**src/rtl/ctrl_pkg.sv**
```systemverilog
// rtl/ctrl_pkg.sv - shared encodings for the control sequencer
// Contents: STATE_* state encodings, OP_* opcodes, CTRL_* bus register
// addresses, and decode_state() which maps a raw bus value onto a legal state.
package ctrl_pkg;

    localparam int CTRL_STATE_W = 4;

    typedef enum logic [CTRL_STATE_W-1:0] {
        STATE_RESET    = 4'd0,
        STATE_HALT     = 4'd1,
        STATE_FETCH    = 4'd2,
        STATE_REGLOAD  = 4'd3,
        STATE_ALUOP    = 4'd4,
        STATE_REGSTORE = 4'd5,
        STATE_LOAD     = 4'd6,
        STATE_STORE    = 4'd7,
        STATE_NEXT     = 4'd8
    } ctrl_state_e;

    localparam logic [3:0] OP_HALT   = 4'd0;
    localparam logic [3:0] OP_LOAD   = 4'd1;
    localparam logic [3:0] OP_STORE  = 4'd2;
    localparam logic [3:0] OP_LOADLO = 4'd3;
    localparam logic [3:0] OP_LOADHI = 4'd4;
    localparam logic [3:0] OP_IN     = 4'd5;
    localparam logic [3:0] OP_OUT    = 4'd6;
    localparam logic [3:0] OP_JMP    = 4'd7;
    localparam logic [3:0] OP_BR     = 4'd8;

    localparam logic [7:0] CTRL_ADDR_STATE = 8'hF0;
    localparam logic [7:0] CTRL_ADDR_WAIT  = 8'hF1;

    // Encodings above STATE_NEXT do not exist; park them in HALT.
    function automatic ctrl_state_e decode_state(input logic [CTRL_STATE_W-1:0] v);
        if (v <= 4'(STATE_NEXT)) begin
            return ctrl_state_e'(v);
        end
        return STATE_HALT;
    endfunction

endpackage

```
**src/rtl/ctrl_dwell_timer.sv**
```systemverilog
// rtl/ctrl_dwell_timer.sv - loadable down-counter that sets the per-state dwell
// Ports: clk, rst_n (sync, active low), load_i/load_val_i (load wins over dec),
// dec_i (decrement, saturates at zero), zero_o (count is zero).
module ctrl_dwell_timer #(
    parameter int            W       = 8,
    parameter logic [W-1:0]  RST_VAL = '0
) (
    input  logic         clk,
    input  logic         rst_n,
    input  logic         load_i,
    input  logic [W-1:0] load_val_i,
    input  logic         dec_i,
    output logic         zero_o
);

    logic [W-1:0] cnt_q;
    logic [W-1:0] cnt_d;

    always_comb begin
        cnt_d = cnt_q;
        if (load_i) begin
            cnt_d = load_val_i;
        end else if (dec_i && (cnt_q != '0)) begin
            cnt_d = cnt_q - 1'b1;
        end
    end

    always_ff @(posedge clk) begin
        if (!rst_n) begin
            cnt_q <= RST_VAL;
        end else begin
            cnt_q <= cnt_d;
        end
    end

    assign zero_o = (cnt_q == '0);

endmodule

```
**src/rtl/ctrl_seq.sv**
```systemverilog
// rtl/ctrl_seq.sv - multicycle CPU control sequencer with dwell, mem stall and bus access
// Ports: clk, rst_n (sync, active low); opcode/isaluop select the instruction path;
// mem_ready releases LOAD/STORE; bus_* is the register port (state at
// CTRL_STATE_ADDR, wait at CTRL_WAIT_ADDR, registered read data); do_* are
// one-cycle phase strobes; halted flags HALT; state is the current state.
module ctrl_seq
    import ctrl_pkg::*;
#(
    parameter int                 NIB_SIZE        = 4,
    parameter int                 ADDR_W          = 8,
    parameter int                 DATA_W          = 8,
    parameter int                 STATE_W         = 4,
    parameter int                 WAIT_W          = 8,
    parameter logic [WAIT_W-1:0]  DEFAULT_WAIT    = '0,
    parameter logic [ADDR_W-1:0]  CTRL_STATE_ADDR = CTRL_ADDR_STATE,
    parameter logic [ADDR_W-1:0]  CTRL_WAIT_ADDR  = CTRL_ADDR_WAIT
) (
    input  logic                clk,
    input  logic                rst_n,
    input  logic [NIB_SIZE-1:0] opcode,
    input  logic                isaluop,
    input  logic                mem_ready,
    input  logic [ADDR_W-1:0]   bus_addr,
    input  logic                bus_read,
    input  logic                bus_write,
    input  logic [DATA_W-1:0]   bus_wdata,
    output logic [DATA_W-1:0]   bus_rdata,
    output logic                bus_rvalid,
    output logic                do_fetch,
    output logic                do_regload,
    output logic                do_aluop,
    output logic                do_memload,
    output logic                do_memstore,
    output logic                do_regstore,
    output logic                do_next,
    output logic                do_reset,
    output logic                halted,
    output logic [STATE_W-1:0]  state
);

    ctrl_state_e        state_q, state_d, fsm_next;
    logic               entry_q, entry_d;
    logic [WAIT_W-1:0]  wait_q, wait_d;
    logic [DATA_W-1:0]  rdata_q, rdata_d;
    logic               rvalid_q, rvalid_d;

    logic state_wr, wait_wr, dwell_zero, mem_ok, advance;

    assign state_wr = bus_write && (bus_addr == CTRL_STATE_ADDR);
    assign wait_wr  = bus_write && (bus_addr == CTRL_WAIT_ADDR);

    // Only the memory phases wait on mem_ready; HALT never advances on its own.
    assign mem_ok  = ((state_q != STATE_LOAD) && (state_q != STATE_STORE)) || mem_ready;
    assign advance = dwell_zero && mem_ok && (state_q != STATE_HALT);

    ctrl_dwell_timer #(
        .W       (WAIT_W),
        .RST_VAL (DEFAULT_WAIT)
    ) u_dwell (
        .clk        (clk),
        .rst_n      (rst_n),
        .load_i     (state_wr || advance),
        .load_val_i (wait_q),
        .dec_i      (!dwell_zero),
        .zero_o     (dwell_zero)
    );

    always_comb begin
        fsm_next = STATE_HALT;
        case (state_q)
            STATE_RESET:   fsm_next = STATE_FETCH;
            STATE_FETCH:   fsm_next = STATE_REGLOAD;
            STATE_REGLOAD: begin
                if (isaluop) begin
                    fsm_next = STATE_ALUOP;
                end else begin
                    case (opcode)
                        OP_LOAD, OP_IN:     fsm_next = STATE_LOAD;
                        OP_STORE, OP_OUT:   fsm_next = STATE_STORE;
                        OP_LOADLO, OP_LOADHI: fsm_next = STATE_REGSTORE;
                        OP_JMP, OP_BR:      fsm_next = STATE_NEXT;
                        default:            fsm_next = STATE_HALT;
                    endcase
                end
            end
            STATE_ALUOP, STATE_LOAD:     fsm_next = STATE_REGSTORE;
            STATE_REGSTORE, STATE_STORE: fsm_next = STATE_NEXT;
            STATE_NEXT:                  fsm_next = STATE_FETCH;
            default:                     fsm_next = STATE_HALT;
        endcase
    end

    always_comb begin
        state_d  = state_q;
        entry_d  = 1'b0;
        wait_d   = wait_q;
        rvalid_d = 1'b0;
        rdata_d  = '0;
        // A bus write of the state register beats the FSM in the same cycle.
        if (state_wr) begin
            state_d = decode_state(bus_wdata[STATE_W-1:0]);
            entry_d = 1'b1;
        end else if (advance) begin
            state_d = fsm_next;
            entry_d = 1'b1;
        end
        if (wait_wr) begin
            wait_d = bus_wdata[WAIT_W-1:0];
        end
        // Reads sample the current registers, so a same-cycle write is not visible.
        if (bus_read && (bus_addr == CTRL_STATE_ADDR)) begin
            rvalid_d = 1'b1;
            rdata_d  = DATA_W'(state_q);
        end else if (bus_read && (bus_addr == CTRL_WAIT_ADDR)) begin
            rvalid_d = 1'b1;
            rdata_d  = DATA_W'(wait_q);
        end
    end

    always_ff @(posedge clk) begin
        if (!rst_n) begin
            state_q  <= STATE_RESET;
            entry_q  <= 1'b1;
            wait_q   <= DEFAULT_WAIT;
            rdata_q  <= '0;
            rvalid_q <= 1'b0;
        end else begin
            state_q  <= state_d;
            entry_q  <= entry_d;
            wait_q   <= wait_d;
            rdata_q  <= rdata_d;
            rvalid_q <= rvalid_d;
        end
    end

    // Strobes fire on the first cycle of a visit and are masked while reset is held.
    assign do_reset    = rst_n && entry_q && (state_q == STATE_RESET);
    assign do_fetch    = rst_n && entry_q && (state_q == STATE_FETCH);
    assign do_regload  = rst_n && entry_q && (state_q == STATE_REGLOAD);
    assign do_aluop    = rst_n && entry_q && (state_q == STATE_ALUOP);
    assign do_regstore = rst_n && entry_q && (state_q == STATE_REGSTORE);
    assign do_memload  = rst_n && entry_q && (state_q == STATE_LOAD);
    assign do_memstore = rst_n && entry_q && (state_q == STATE_STORE);
    assign do_next     = rst_n && entry_q && (state_q == STATE_NEXT);
    assign halted      = rst_n && (state_q == STATE_HALT);

    assign state      = STATE_W'(state_q);
    assign bus_rdata  = rdata_q;
    assign bus_rvalid = rvalid_q;

endmodule

```
**config.mk**
```make
export PLATFORM = ihp-sg13g2
export DESIGN_NAME = ctrl_seq
export DESIGN_NICKNAME = d
export VERILOG_FILES = /design/src/rtl/ctrl_pkg.sv /design/src/rtl/ctrl_dwell_timer.sv /design/src/rtl/ctrl_seq.sv
export SDC_FILE = /design/constraint.sdc
export NUM_CORES = 1
export LEC_CHECK = 0
export BUFFER_PORTS_ARGS = -buffer_cell sg13g2_buf_2
export CORE_MARGIN = 20
export CORE_UTILIZATION = 59
export CTS_CLUSTER_DIAMETER = 80
export CTS_CLUSTER_SIZE = 8
export DETAILED_ROUTE_END_ITERATION = 6
export HOLD_SLACK_MARGIN = 0.05
export MAX_ROUTING_LAYER = Metal4
export PLACE_DENSITY_LB_ADDON = 0.1
export SLEW_MARGIN = 5
export SYNTH_ARGS = -nofsm -noshare
export SYNTH_HDL_FRONTEND = slang
export SYNTH_SLANG_ARGS = --single-unit
```
**constraint.sdc**
```tcl
create_clock -name clk -period 3.4 [get_ports clk]
set_clock_uncertainty 0.15 [all_clocks]
set_input_delay 0.51 -clock clk [delete_from_list [all_inputs] [get_ports clk]]
set_output_delay 0.51 -clock clk [all_outputs]
set_load 0.005 [all_outputs]
```
# Word-level counts from Yosys, hierarchy flattened
# Memory sizes are Yosys's and may differ from the RTL's.
# Index checks and enable logic that the tools add are counted.
# word_totals
in_bits,26
wordCells,71
mem_bits_ro,64
mem_count,1
out_inout_bits,22
ff_bits,30
# op_classes
eq_ne,13
n_lt_le_gt_ge,1
n_mux,15
add_sub_neg,1
n_bitwise,2
reduce_logical,31
# mem_list
name,depth,word_bits,rd,rd_clocked_by_memory_dff,wr,line,source
(name not given),16,4,1,0,0,ctrl_seq.sv:77,case (opcode)
# op_table
operator,count
4-bit two-way mux,7
4-bit case mux with 5 select lines,1
1-bit logical AND,18
4-bit by 3-bit == test with 1-bit output (second input constant),4
8-bit == test (second input constant),2
8-bit two-way mux,2
4-bit by 2-bit == test with 1-bit output (second input constant),2
8-bit logical NOT,1
4-bit by 3-bit inequality test with 1-bit output (second input constant),2
8-bit nonzero test,1
2-bit OR reduction,4
8-bit by 1-bit subtractor with 8-bit output (second input constant),1
1-bit two-way mux,5
4-bit by 1-bit == test with 1-bit output (second input constant),1
4-bit == test (second input constant),1
4-bit less-or-equal comparator (second input constant),1
4-bit logical NOT,1
4-bit by 1-bit inequality test with 1-bit output (second input constant),1
2-bit nonzero test,2
3-bit OR reduction,1
1-bit logical OR,2
1-bit NOT,2
1-bit logical NOT,1

# Depth between registers and ports, before layout
# Gate-level depths: netlist of run 1.
# logic_depth
ltp_word,7
ltp_mapped,6

# Hierarchy
# Synthesis of run 1 repeated with hierarchy kept, for this count alone.
# unflattened
cells_unflattened,215
area_unflattened_um2,3244.0
# modules_own_cells
mod,area_per_inst_um2,cells_per_inst,instances
ctrl_seq,2364.0,156,1
ctrl_dwell_timer,879.9,59,1

# Worst setup path before layout of run 1
# No wires, ideal clock.
# synth_timing
path_type,input to output
from,input port rst_n
to,output port do_reset
path_slack_ns,1.905
required_ns,2.740
path_stages,3
arrival_ns,0.835
cell_sequence,nand2_1 > or3_1 > nor3_1
# synth_between
elab_chain_cells,2
# synth_lines
element,line,source
start: declaration,ctrl_seq.sv:19,"input logic rst_n,"
1-bit logical AND (2 in a row),ctrl_seq.sv:137,assign do_reset = rst_n && entry_q && (state_q == STATE_RESET);
end: declaration,ctrl_seq.sv:36,"output logic do_reset,"
# No other way between the ends.

# Worst setup path in the final report of run 1
# layout_timing
from,"register state_q[2], in the netlist state[2]"
to,output port do_aluop
# layout_between
elab_chain_cells,2
# layout_lines
element,line,source
start: declaration,ctrl_seq.sv:41,"ctrl_state_e state_q, state_d, fsm_next;"
start signal: assignment,ctrl_seq.sv:128,state_q <= state_d;
4-bit by 3-bit == test with 1-bit output,ctrl_seq.sv:140,assign do_aluop = rst_n && entry_q && (state_q == STATE_ALUOP);
1-bit logical AND,ctrl_seq.sv:140,
end: declaration,ctrl_seq.sv:31,"output logic do_aluop,"
# No other way between the ends.

==> metrics, run 1 <==
status completed; H-Tree Depth 3; top_reg_cell synth dfrbpq_1; Synth area leader dfrbpq_1; Die Area roughly 0.013 mm^2; nets 323; CORE AREA approximately 0.0053 mm^2; LEAKAGE 102.0 nW; CTS tree done; io pins 48; 1st-pass router iterations 4; Synth top area share 0.4488; WL Metal4 between 200 and 250 um; fillers 246; DR vias/cell 5.667; most common cell in the netlist dfrbpq_1; endpoint class of the critical path output pin; Max Root-Sink Buffers 2; Post-CTS Hold Buffers 0; Power Density 292.9 mW/mm^2; Worst EP required between 2 and 3 ns; max-fanout violation count 0; Register Area 0.001470 mm^2; synthesized flop and latch total 30; Gate Count Post-Synth 209; CTS buffer count 9; CTS sink cnt 30; f_max 564.2 MHz; wire length per cell ~22 um; std cell rows 19; width of the die 114.5 um; hold crit path type flip-flop to flip-flop; worst setup margin 1.628 ns; Setup Buffers After CTS 0; WL final approximately 6700 um; Startpoint Class flip-flop; Iteration-0 DRC Markers 164; n_taps 0; Clk pwr share 0.156; Starting Density 0.6169; slew margin rel. 0.8835; Routed Antenna Nets 0; Seq pwr share 0.506; synthesized area 0.003275 mm^2; GPL Wtd Cong 0.6105; Setup-failing EPs final 0; critical path type flip-flop to output pin; DP Wirelength between 5000 and 6000 um; final core occ 0.7567; root buf cell buf_4; worst slew pin tran 0.2922 ns; clock latency on the worst-skew pair 0.22 ns; Fin. Hold Viols 0; wl on Metal2 3761 um; RSZ-0062 raised after global routing no; total negative setup slack 0 ns; max-slew violation count 0; initial antenna violation count 0; clk slew on worst S/H paths 0.04 ns; maxcap violations 0; worst slack, placed 1.654 ns; Synth area leaders dfrbpq_1, nand2b_1, a21oi_1, nand3_1, a21oi_2; die span in y 114.5 um; Max Fanout on Critical Path 7; unique cell type count in the Yosys netlist 35; CTS resizes 0; period utilization 0.5213; Yosys warnings 1; first-pass GRT wire length 10280 um; maximum vdd ir drop 4074 uV; sw frac 0.2709; Metal3 wire length 2660 um; P&R area growth vs syn 22.66%; DR vias 1683; final worst path period need 1.773 ns; I/O Buffers 47; layout cell share with drive strength beyond 1 0.2559; Worst Path Arrival 1.11 ns; Max Used Layer Metal4; Overall Global Routing Usage 0.1015; multi-input logic area about 0.0017 mm^2; DRC errors left 0; combinational share of power 0.338; P_int 0.0008577 W; commonest cells in the synthesized netlist dfrbpq_1, nand2b_1, a21oi_1; gr ovfl total 0; largest net degree at the start of global routing 9; mean area per synthesized cell 15.67 um^2; Psw 0.0003187 W; ANT cells 0; sequential fraction of the synthesis area 0.4488; vias in the first global route about 1700
## cell type report
cell class | count | share of cell area
timing repair buffer | 56 | 0.1224
clock inverter | 2 | 0.002710
clock buffer | 9 | 0.03252
multi-input combinational | 163 | 0.4124
inverter | 7 | 0.009937
tie | 30 | 0.05420
sequential | 30 | 0.3659
## layer usage
layer   track usage  up-vias
Metal4    0.0003764        0
Metal5            -        -
Metal3      0.09706       43
Metal1            -      903
Metal2       0.2085      737
## flip-flops by register name, indices dropped and copies added, names as in the netlist
name / cells
bus_rdata: 8
u_dwell.cnt_q: 8
wait_q: 8
state: 4
bus_rvalid: 1
entry_q: 1
## power groups by stage
stage          clock, W  sequential (W)  combinational [W]
2_1_floorplan         0        0.000587           0.000323
3_3_place_gp          0        0.000594           0.000388
3_5_place_dp          0        0.000600           0.000392
4_1_cts        0.000188        0.000594           0.000395
5_1_grt        0.000203        0.000601           0.000439
6_report       0.000184        0.000595           0.000397
## critical path, stage by stage (launching register included)
cell and delay (ns):
dfrbpq_1 0.26, buf_1 0.18, inv_1 0.10, or3_1 0.17
nor3_1 0.09, buf_2 0.10
## final timing paths
| path | startpoint | endpoint | slack [ns] | cells after the start |
|---|---|---|---|---|
| worst max-delay path | state[2]$_SDFFE_PN0P_ | do_aluop | 1.63 | 5 |
| worst min-delay path | wait_q[4]$_SDFFE_PN0P_ | bus_rdata[4]$_SDFF_PP0_ | 0.15 | 1 |
| worst max register to register | state[2]$_SDFFE_PN0P_ | u_dwell.cnt_q[2]$_SDFFE_PN0P_ | 1.91 | 6 |
| worst min register to register | wait_q[4]$_SDFFE_PN0P_ | bus_rdata[4]$_SDFF_PP0_ | 0.15 | 1 |
## per-stage QoR
stage	area (um^2)	instances	hold WS [ns]	total power, W
final	4017	297	0.1503	0.001176
after global routing	4017	297	0.1505	0.001242
after CTS	4017	297	0.1492	0.001177
after detailed placement	3876	286	0.1423	0.0009923
after global placement	3876	286	0.1439	0.0009823
after floorplan	3485	238	0.1198	0.0009104
## layout by cell type, fill, tap and decap left out
cell type / n
nor2_2: 2
nand2_1: 13
or4_1: 3
a21o_1: 1
and4_1: 1
nor4_2: 3
buf_2: 47
inv_2: 1
nor2_1: 11
and2_1: 10
dfrbpq_1: 30
mux2_1: 1
and3_1: 6
nor2b_1: 5
nand2b_1: 19
buf_4: 9
nor2b_2: 5
tiehi: 30
a21oi_1: 17
o21ai_1: 9
nand3b_1: 1
or3_1: 2
a22oi_1: 5
or2_1: 4
nand2_2: 2
xnor2_1: 3
a21oi_2: 7
nand4_1: 4
inv_1: 8
buf_1: 9
nor4_1: 2
a221oi_1: 3
nand3_1: 13
nor3_1: 11
## kinds of logic (layout without fill, tap and decap cells)
kind of cell    after synthesis  in the layout  share of synthesized area
compound gates               42             42                     0.1368
xor+xnor                      3              3                    0.01330
buf+inv                      15             74                    0.04322
flops                        30             30                     0.4488
mux                           1              1                   0.005540
other cells                   1             30                   0.002216
simple gates                117            117                     0.3502
Power figures use the tool's default switching activity.
==> run 2: changes to the inputs <==
CORE_UTILIZATION = 54   (was 59)
clock period = 1.75 ns   (was 3.4 ns; I/O delays follow)
==> metrics, run 2 (synthesis results as in run 1) <==
wire length per cell 22.04 um (-1.9%); fillers 272 (+11%); I/O Buffers 47 (unchanged); Iteration-0 DRC Markers 132 (-20%); worst slew pin tran 0.3395 ns (+0.04728 ns); vias in the first global route 1750 (+5.2%); hold crit path type primary input to flip-flop; Fin. Hold Viols 0 (unchanged); first-pass GRT wire length 10620 um (+3.3%); die span in y 117.9 um (+2.9%); endpoint class of the critical path output pin; CTS buffer count 9 (unchanged); WL final 6569 um (-1.5%); max-slew violation count 0 (unchanged); DR vias 1699 (+0.95%); std cell rows 19 (unchanged); max-fanout violation count 0 (unchanged); clock latency on the worst-skew pair 0.22 ns (about the same); nets 324 (+0.31%); 1st-pass router iterations 4 (unchanged); Max Root-Sink Buffers 2 (unchanged); ANT cells 0 (unchanged); n_taps 0 (unchanged); Worst EP required 1.34 ns (-1.40 ns); WL Metal4 239 um (-4.0%); Metal3 wire length 2645 um (-0.56%); maximum vdd ir drop 3762 uV (-7.6%); layout cell share with drive strength beyond 1 0.2550 (-0.0008587); DRC errors left 0 (unchanged); largest net degree at the start of global routing 9 (unchanged); Post-CTS Hold Buffers 0 (unchanged); FF-to-FF setup slack 0.43 ns (-1.48 ns); CTS sink cnt 30 (unchanged); status completed; CTS resizes 0 (unchanged); multi-input logic area 0.001657 mm^2 (unchanged); RSZ-0062 raised after global routing no; Worst Path Arrival 1.05 ns (-0.06 ns); P&R area growth vs syn 22.88%; final core occ 0.7251 (-0.03159); critical path type flip-flop to output pin; Overall Global Routing Usage 0.09472 (-0.006771); DP Wirelength 5250 um (-1.0%); DR vias/cell 5.701 (+0.61%); Startpoint Class flip-flop; Max Used Layer Metal4; Die Area 0.01389 mm^2 (+6.0%); H-Tree Depth 3 (unchanged); Routed Antenna Nets 0 (unchanged); gr ovfl total 0 (unchanged); Setup Buffers After CTS 0 (unchanged); Register Area 0.001470 mm^2 (unchanged); initial antenna violation count 0 (unchanged); Starting Density 0.5901 (-0.02682); Power Density 568.2 mW/mm^2 (+94%); Max Fanout on Critical Path 7 (unchanged); width of the die 117.9 um (+2.9%); f_max 685.6 MHz; wl on Metal2 3684 um (-2.0%); commonest non-fill, non-tap cell in the layout buf_2; clk slew on worst S/H paths 0.04 ns (about the same); CORE AREA 0.005550 mm^2 (+4.5%); slew margin rel. 0.8646 (-0.01886); GPL Wtd Cong 0.6250 (+2.4%); maxcap violations 0 (unchanged); period utilization 0.8335; io pins 48 (unchanged); total negative setup slack 0 ns (unchanged); Setup-failing EPs final 0 (unchanged); LEAKAGE 114.3 nW (+12%); final worst path period need between 1 and 1.5 ns; commonest cells after routing, fill and taps aside buf_2, dfrbpq_1, tiehi, nand2b_1, a21oi_1; root buf cell buf_4; CTS tree done
==> run 2: cell count changes in the layout (fill, tap and decap cells not counted), sizes merged <==
| cell | previous run | this run |
|---|---|---|
| buf | 65 | 66 |
==> run 2: power breakdown <==
group | switching (W) | internal [W]
registers | 0.0000711 | 0.00107
clock network | 0.000165 | 0.000191
logic | 0.000382 | 0.000405
==> run 2: metal layers <==
metal,vias up,global-route usage
Metal1,906,-
Metal3,54,0.1001
Metal5,-,-
Metal4,0,0.001706
Metal2,739,0.1805
==> run 2: worst paths after layout <==
kind,from,to,depth (start not counted)
setup / recovery,state[3]$_SDFFE_PN0P_,halted,4
hold / removal,bus_wdata[4],wait_q[4]$_SDFFE_PN0P_,3
setup reg to reg,state[1]$_SDFFE_PN0P_,u_dwell.cnt_q[0]$_SDFFE_PN0P_,6
hold reg to reg,wait_q[7]$_SDFFE_PN0P_,bus_rdata[7]$_SDFF_PP0_,1
==> run 2: critical path, cell delays in order, from the launching register on <==
cell      delay [ns]
dfrbpq_1        0.24
buf_1           0.16
nand2b_1        0.18
nor4_1          0.14
buf_2           0.12
==> run 2: final cells by class <==
cell class,count,area share
Clock inverter,2,0.002705
Tie cell,30,0.05410
Clock buffer,9,0.03246
Sequential cell,30,0.3652
Multi-Input combinational cell,163,0.4116
Inverter,7,0.009919
Timing Repair Buffer,57,0.1240
==> run 2: per-stage QoR <==
stage | instance area (um^2) | hold WS [ns] | setup WS (ns) | instances | power [W]
5_1_grt | 4024 | 0.06876 | 0.1549 | 298 | 0.002419
3_5_place_dp | 3883 | 0.1459 | 0.3197 | 287 | 0.001931
2_1_floorplan | 3485 | 0.1198 | 0.5615 | 238 | 0.001769
6_report | 4024 | 0.06825 | 0.2914 | 298 | 0.002287
3_3_place_gp | 3883 | 0.1430 | 0.3280 | 287 | 0.001920
4_1_cts | 4024 | 0.06803 | 0.2869 | 298 | 0.002287
==> run 3: changes to the inputs <==
clock period = 1.5 ns   (was 1.75 ns; I/O delays follow)
==> metrics, run 3 (synthesis results as in run 1) <==
status completed; commonest non-fill, non-tap cell in the layout buf_2; RSZ-0062 raised after global routing no; fillers 270 (-0.74%); commonest cells after routing, fill and taps aside buf_2, dfrbpq_1, tiehi, nand2b_1, a21oi_1; CP Launch Point state[2]$_SDFFE_PN0P_; DR vias 1704 (+0.29%); io pins 48 (unchanged); R2R cell count 5 (-1); Starting Density 0.5901 (unchanged); ANT cells 0 (unchanged); maximum vdd ir drop 4223 uV (+12%); final cell count without fillers 307 (+3.0%); maxcap violations 0 (unchanged); CORE AREA 0.005550 mm^2 (unchanged); hold path depth 2 (-1); LEAKAGE 107.7 nW (-5.9%); DR vias/cell 5.550 (-2.6%); Die Area 0.01389 mm^2 (unchanged); P&R area growth vs syn 26.93%; DP Wirelength 5406 um (+3.0%); WL Metal4 259 um (+8.4%); hold crit path type primary input to flip-flop; Metal3 wire length 2685 um (+1.5%); wire length per cell 22.72 um (+3.1%); slew margin rel. 0.8630 (-0.001597); I/O Buffers 47 (unchanged); CTS resizes 0 (unchanged); DRC errors left 0 (unchanged); initial antenna violation count 0 (unchanged); GPL Wtd Cong 0.6282 (+0.51%); Max Root-Sink Buffers 2 (unchanged); root buf cell buf_4; WL final 6976 um (+6.2%); nets 333 (+2.8%); 1st-pass router iterations 4 (unchanged); Hold Startpoint rst_n; critical path type flip-flop to output pin; Max Used Layer Metal4; largest net degree at the start of global routing 9 (unchanged); R2R Path Start state[1]$_SDFFE_PN0P_; clk slew on worst S/H paths 0.04 ns (about the same); Routed Antenna Nets 0 (unchanged); final core occ 0.7489 (+0.02386); max-fanout violation count 0 (unchanged); r2r endpoint u_dwell.cnt_q[0]$_SDFFE_PN0P_; gr ovfl total 0 (unchanged); Worst EP required 1.12 ns (-0.22 ns); Setup-failing EPs final 0 (unchanged); max-slew violation count 0 (unchanged); Hold EP entry_q$_SDFF_PP1_; clock latency on the worst-skew pair 0.22 ns (about the same); wl on Metal2 4031 um (+9.4%); Max Fanout on Critical Path 6 (-1); FF-to-FF setup slack 0.16 ns (-0.27 ns); die span in y 117.9 um (unchanged); Fin. Hold Viols 0 (unchanged); first-pass GRT wire length 10520 um (-0.95%); Overall Global Routing Usage 0.09575 (+0.001025); Worst Path Arrival 1.03 ns (-0.02 ns); final worst path period need approximately 1.4 ns; CTS sink cnt 30 (unchanged); CTS buffer count 9 (unchanged); layout cell share with drive strength beyond 1 0.2541 (-0.0009619); H-Tree Depth 3 (unchanged); Power Density 649.1 mW/mm^2 (+14%); CTS tree done; period utilization 0.9389; Startpoint Class flip-flop; endpoint class of the critical path output pin; total negative setup slack 0 ns (unchanged); number of instances in the placed design 289 (+0.70%); worst slew pin tran 0.3435 ns (+0.004006 ns); vias in the first global route 1700 (-2.9%); std cell rows 19 (unchanged); n_taps 0 (unchanged); f_max 710.1 MHz; width of the die 117.9 um (unchanged); Iteration-0 DRC Markers 131 (-0.76%)
[run 3: cell count changes in the layout (fill, tap and decap cells not counted), sizes merged]
cell,change
dlygate4sd3,+7
buf,+2
[run 3: worst max-delay path by stage]
stage	to	slack, ns
3_5_place_dp	u_dwell.cnt_q[5]$_SDFFE_PN0P_	0.17
6_report	do_aluop	0.09
3_3_place_gp	u_dwell.cnt_q[1]$_SDFFE_PN0P_	0.18
5_1_grt	halted	0.01
2_1_floorplan	u_dwell.cnt_q[0]$_SDFFE_PN0P_	0.35
4_1_cts	do_aluop	0.1
[run 3: timing repair]
| action | 4_1_cts | 5_1_grt |
|---|---|---|
| hold endpoints to repair | 5 | 2 |
| hold buffers | 5 | 2 |
| setup buffers | 0 | 0 |
[run 3: critical path, stage by stage (launching register included)]
cell      delay, ns
dfrbpq_1       0.24
buf_1          0.15
inv_1          0.08
or3_1          0.16
nor3_1         0.09
buf_2          0.10
[run 3: through the flow]
stage          setup slack [ns]  hold slack [ns]  instance area [um^2]  total power (W)
6_report                0.09168          0.05908                  4157         0.002698
5_1_grt                 0.01497          0.05020                  4157         0.002837
4_1_cts                 0.09778          0.05190                  4124         0.002703
3_5_place_dp             0.1656           0.1355                  3901         0.002272
3_3_place_gp             0.1759           0.1427                  3901         0.002253
2_1_floorplan            0.3490           0.1198                  3485         0.002063
[run 3: layout make-up]
| type | count | area, um^2 | share of cell area |
|---|---|---|---|
| clock buffers | 9 | 130.6 | 0.03143 |
| clock inverters | 2 | 10.89 | 0.002619 |
| inverters | 7 | 39.92 | 0.009603 |
| multi-input cells | 163 | 1657 | 0.3985 |
| flip-flops and latches | 30 | 1470 | 0.3536 |
| tie cells | 30 | 217.7 | 0.05238 |
| repair buffers | 66 | 631.4 | 0.1519 |
[run 3: report_power, final]
group / switching [W] / internal, W / total (W)
registers: 0.0000863 / 0.00125 / 0.00134
clock network: 0.000182 / 0.000223 / 0.000405
logic: 0.000464 / 0.000490 / 0.000955
[run 3: routing by layer]
metal | GRT usage | vias to the layer above
Metal1 | - | 925
Metal2 | 0.1884 | 733
Metal3 | 0.09602 | 46
Metal4 | 0.002730 | 0
Metal5 | - | -
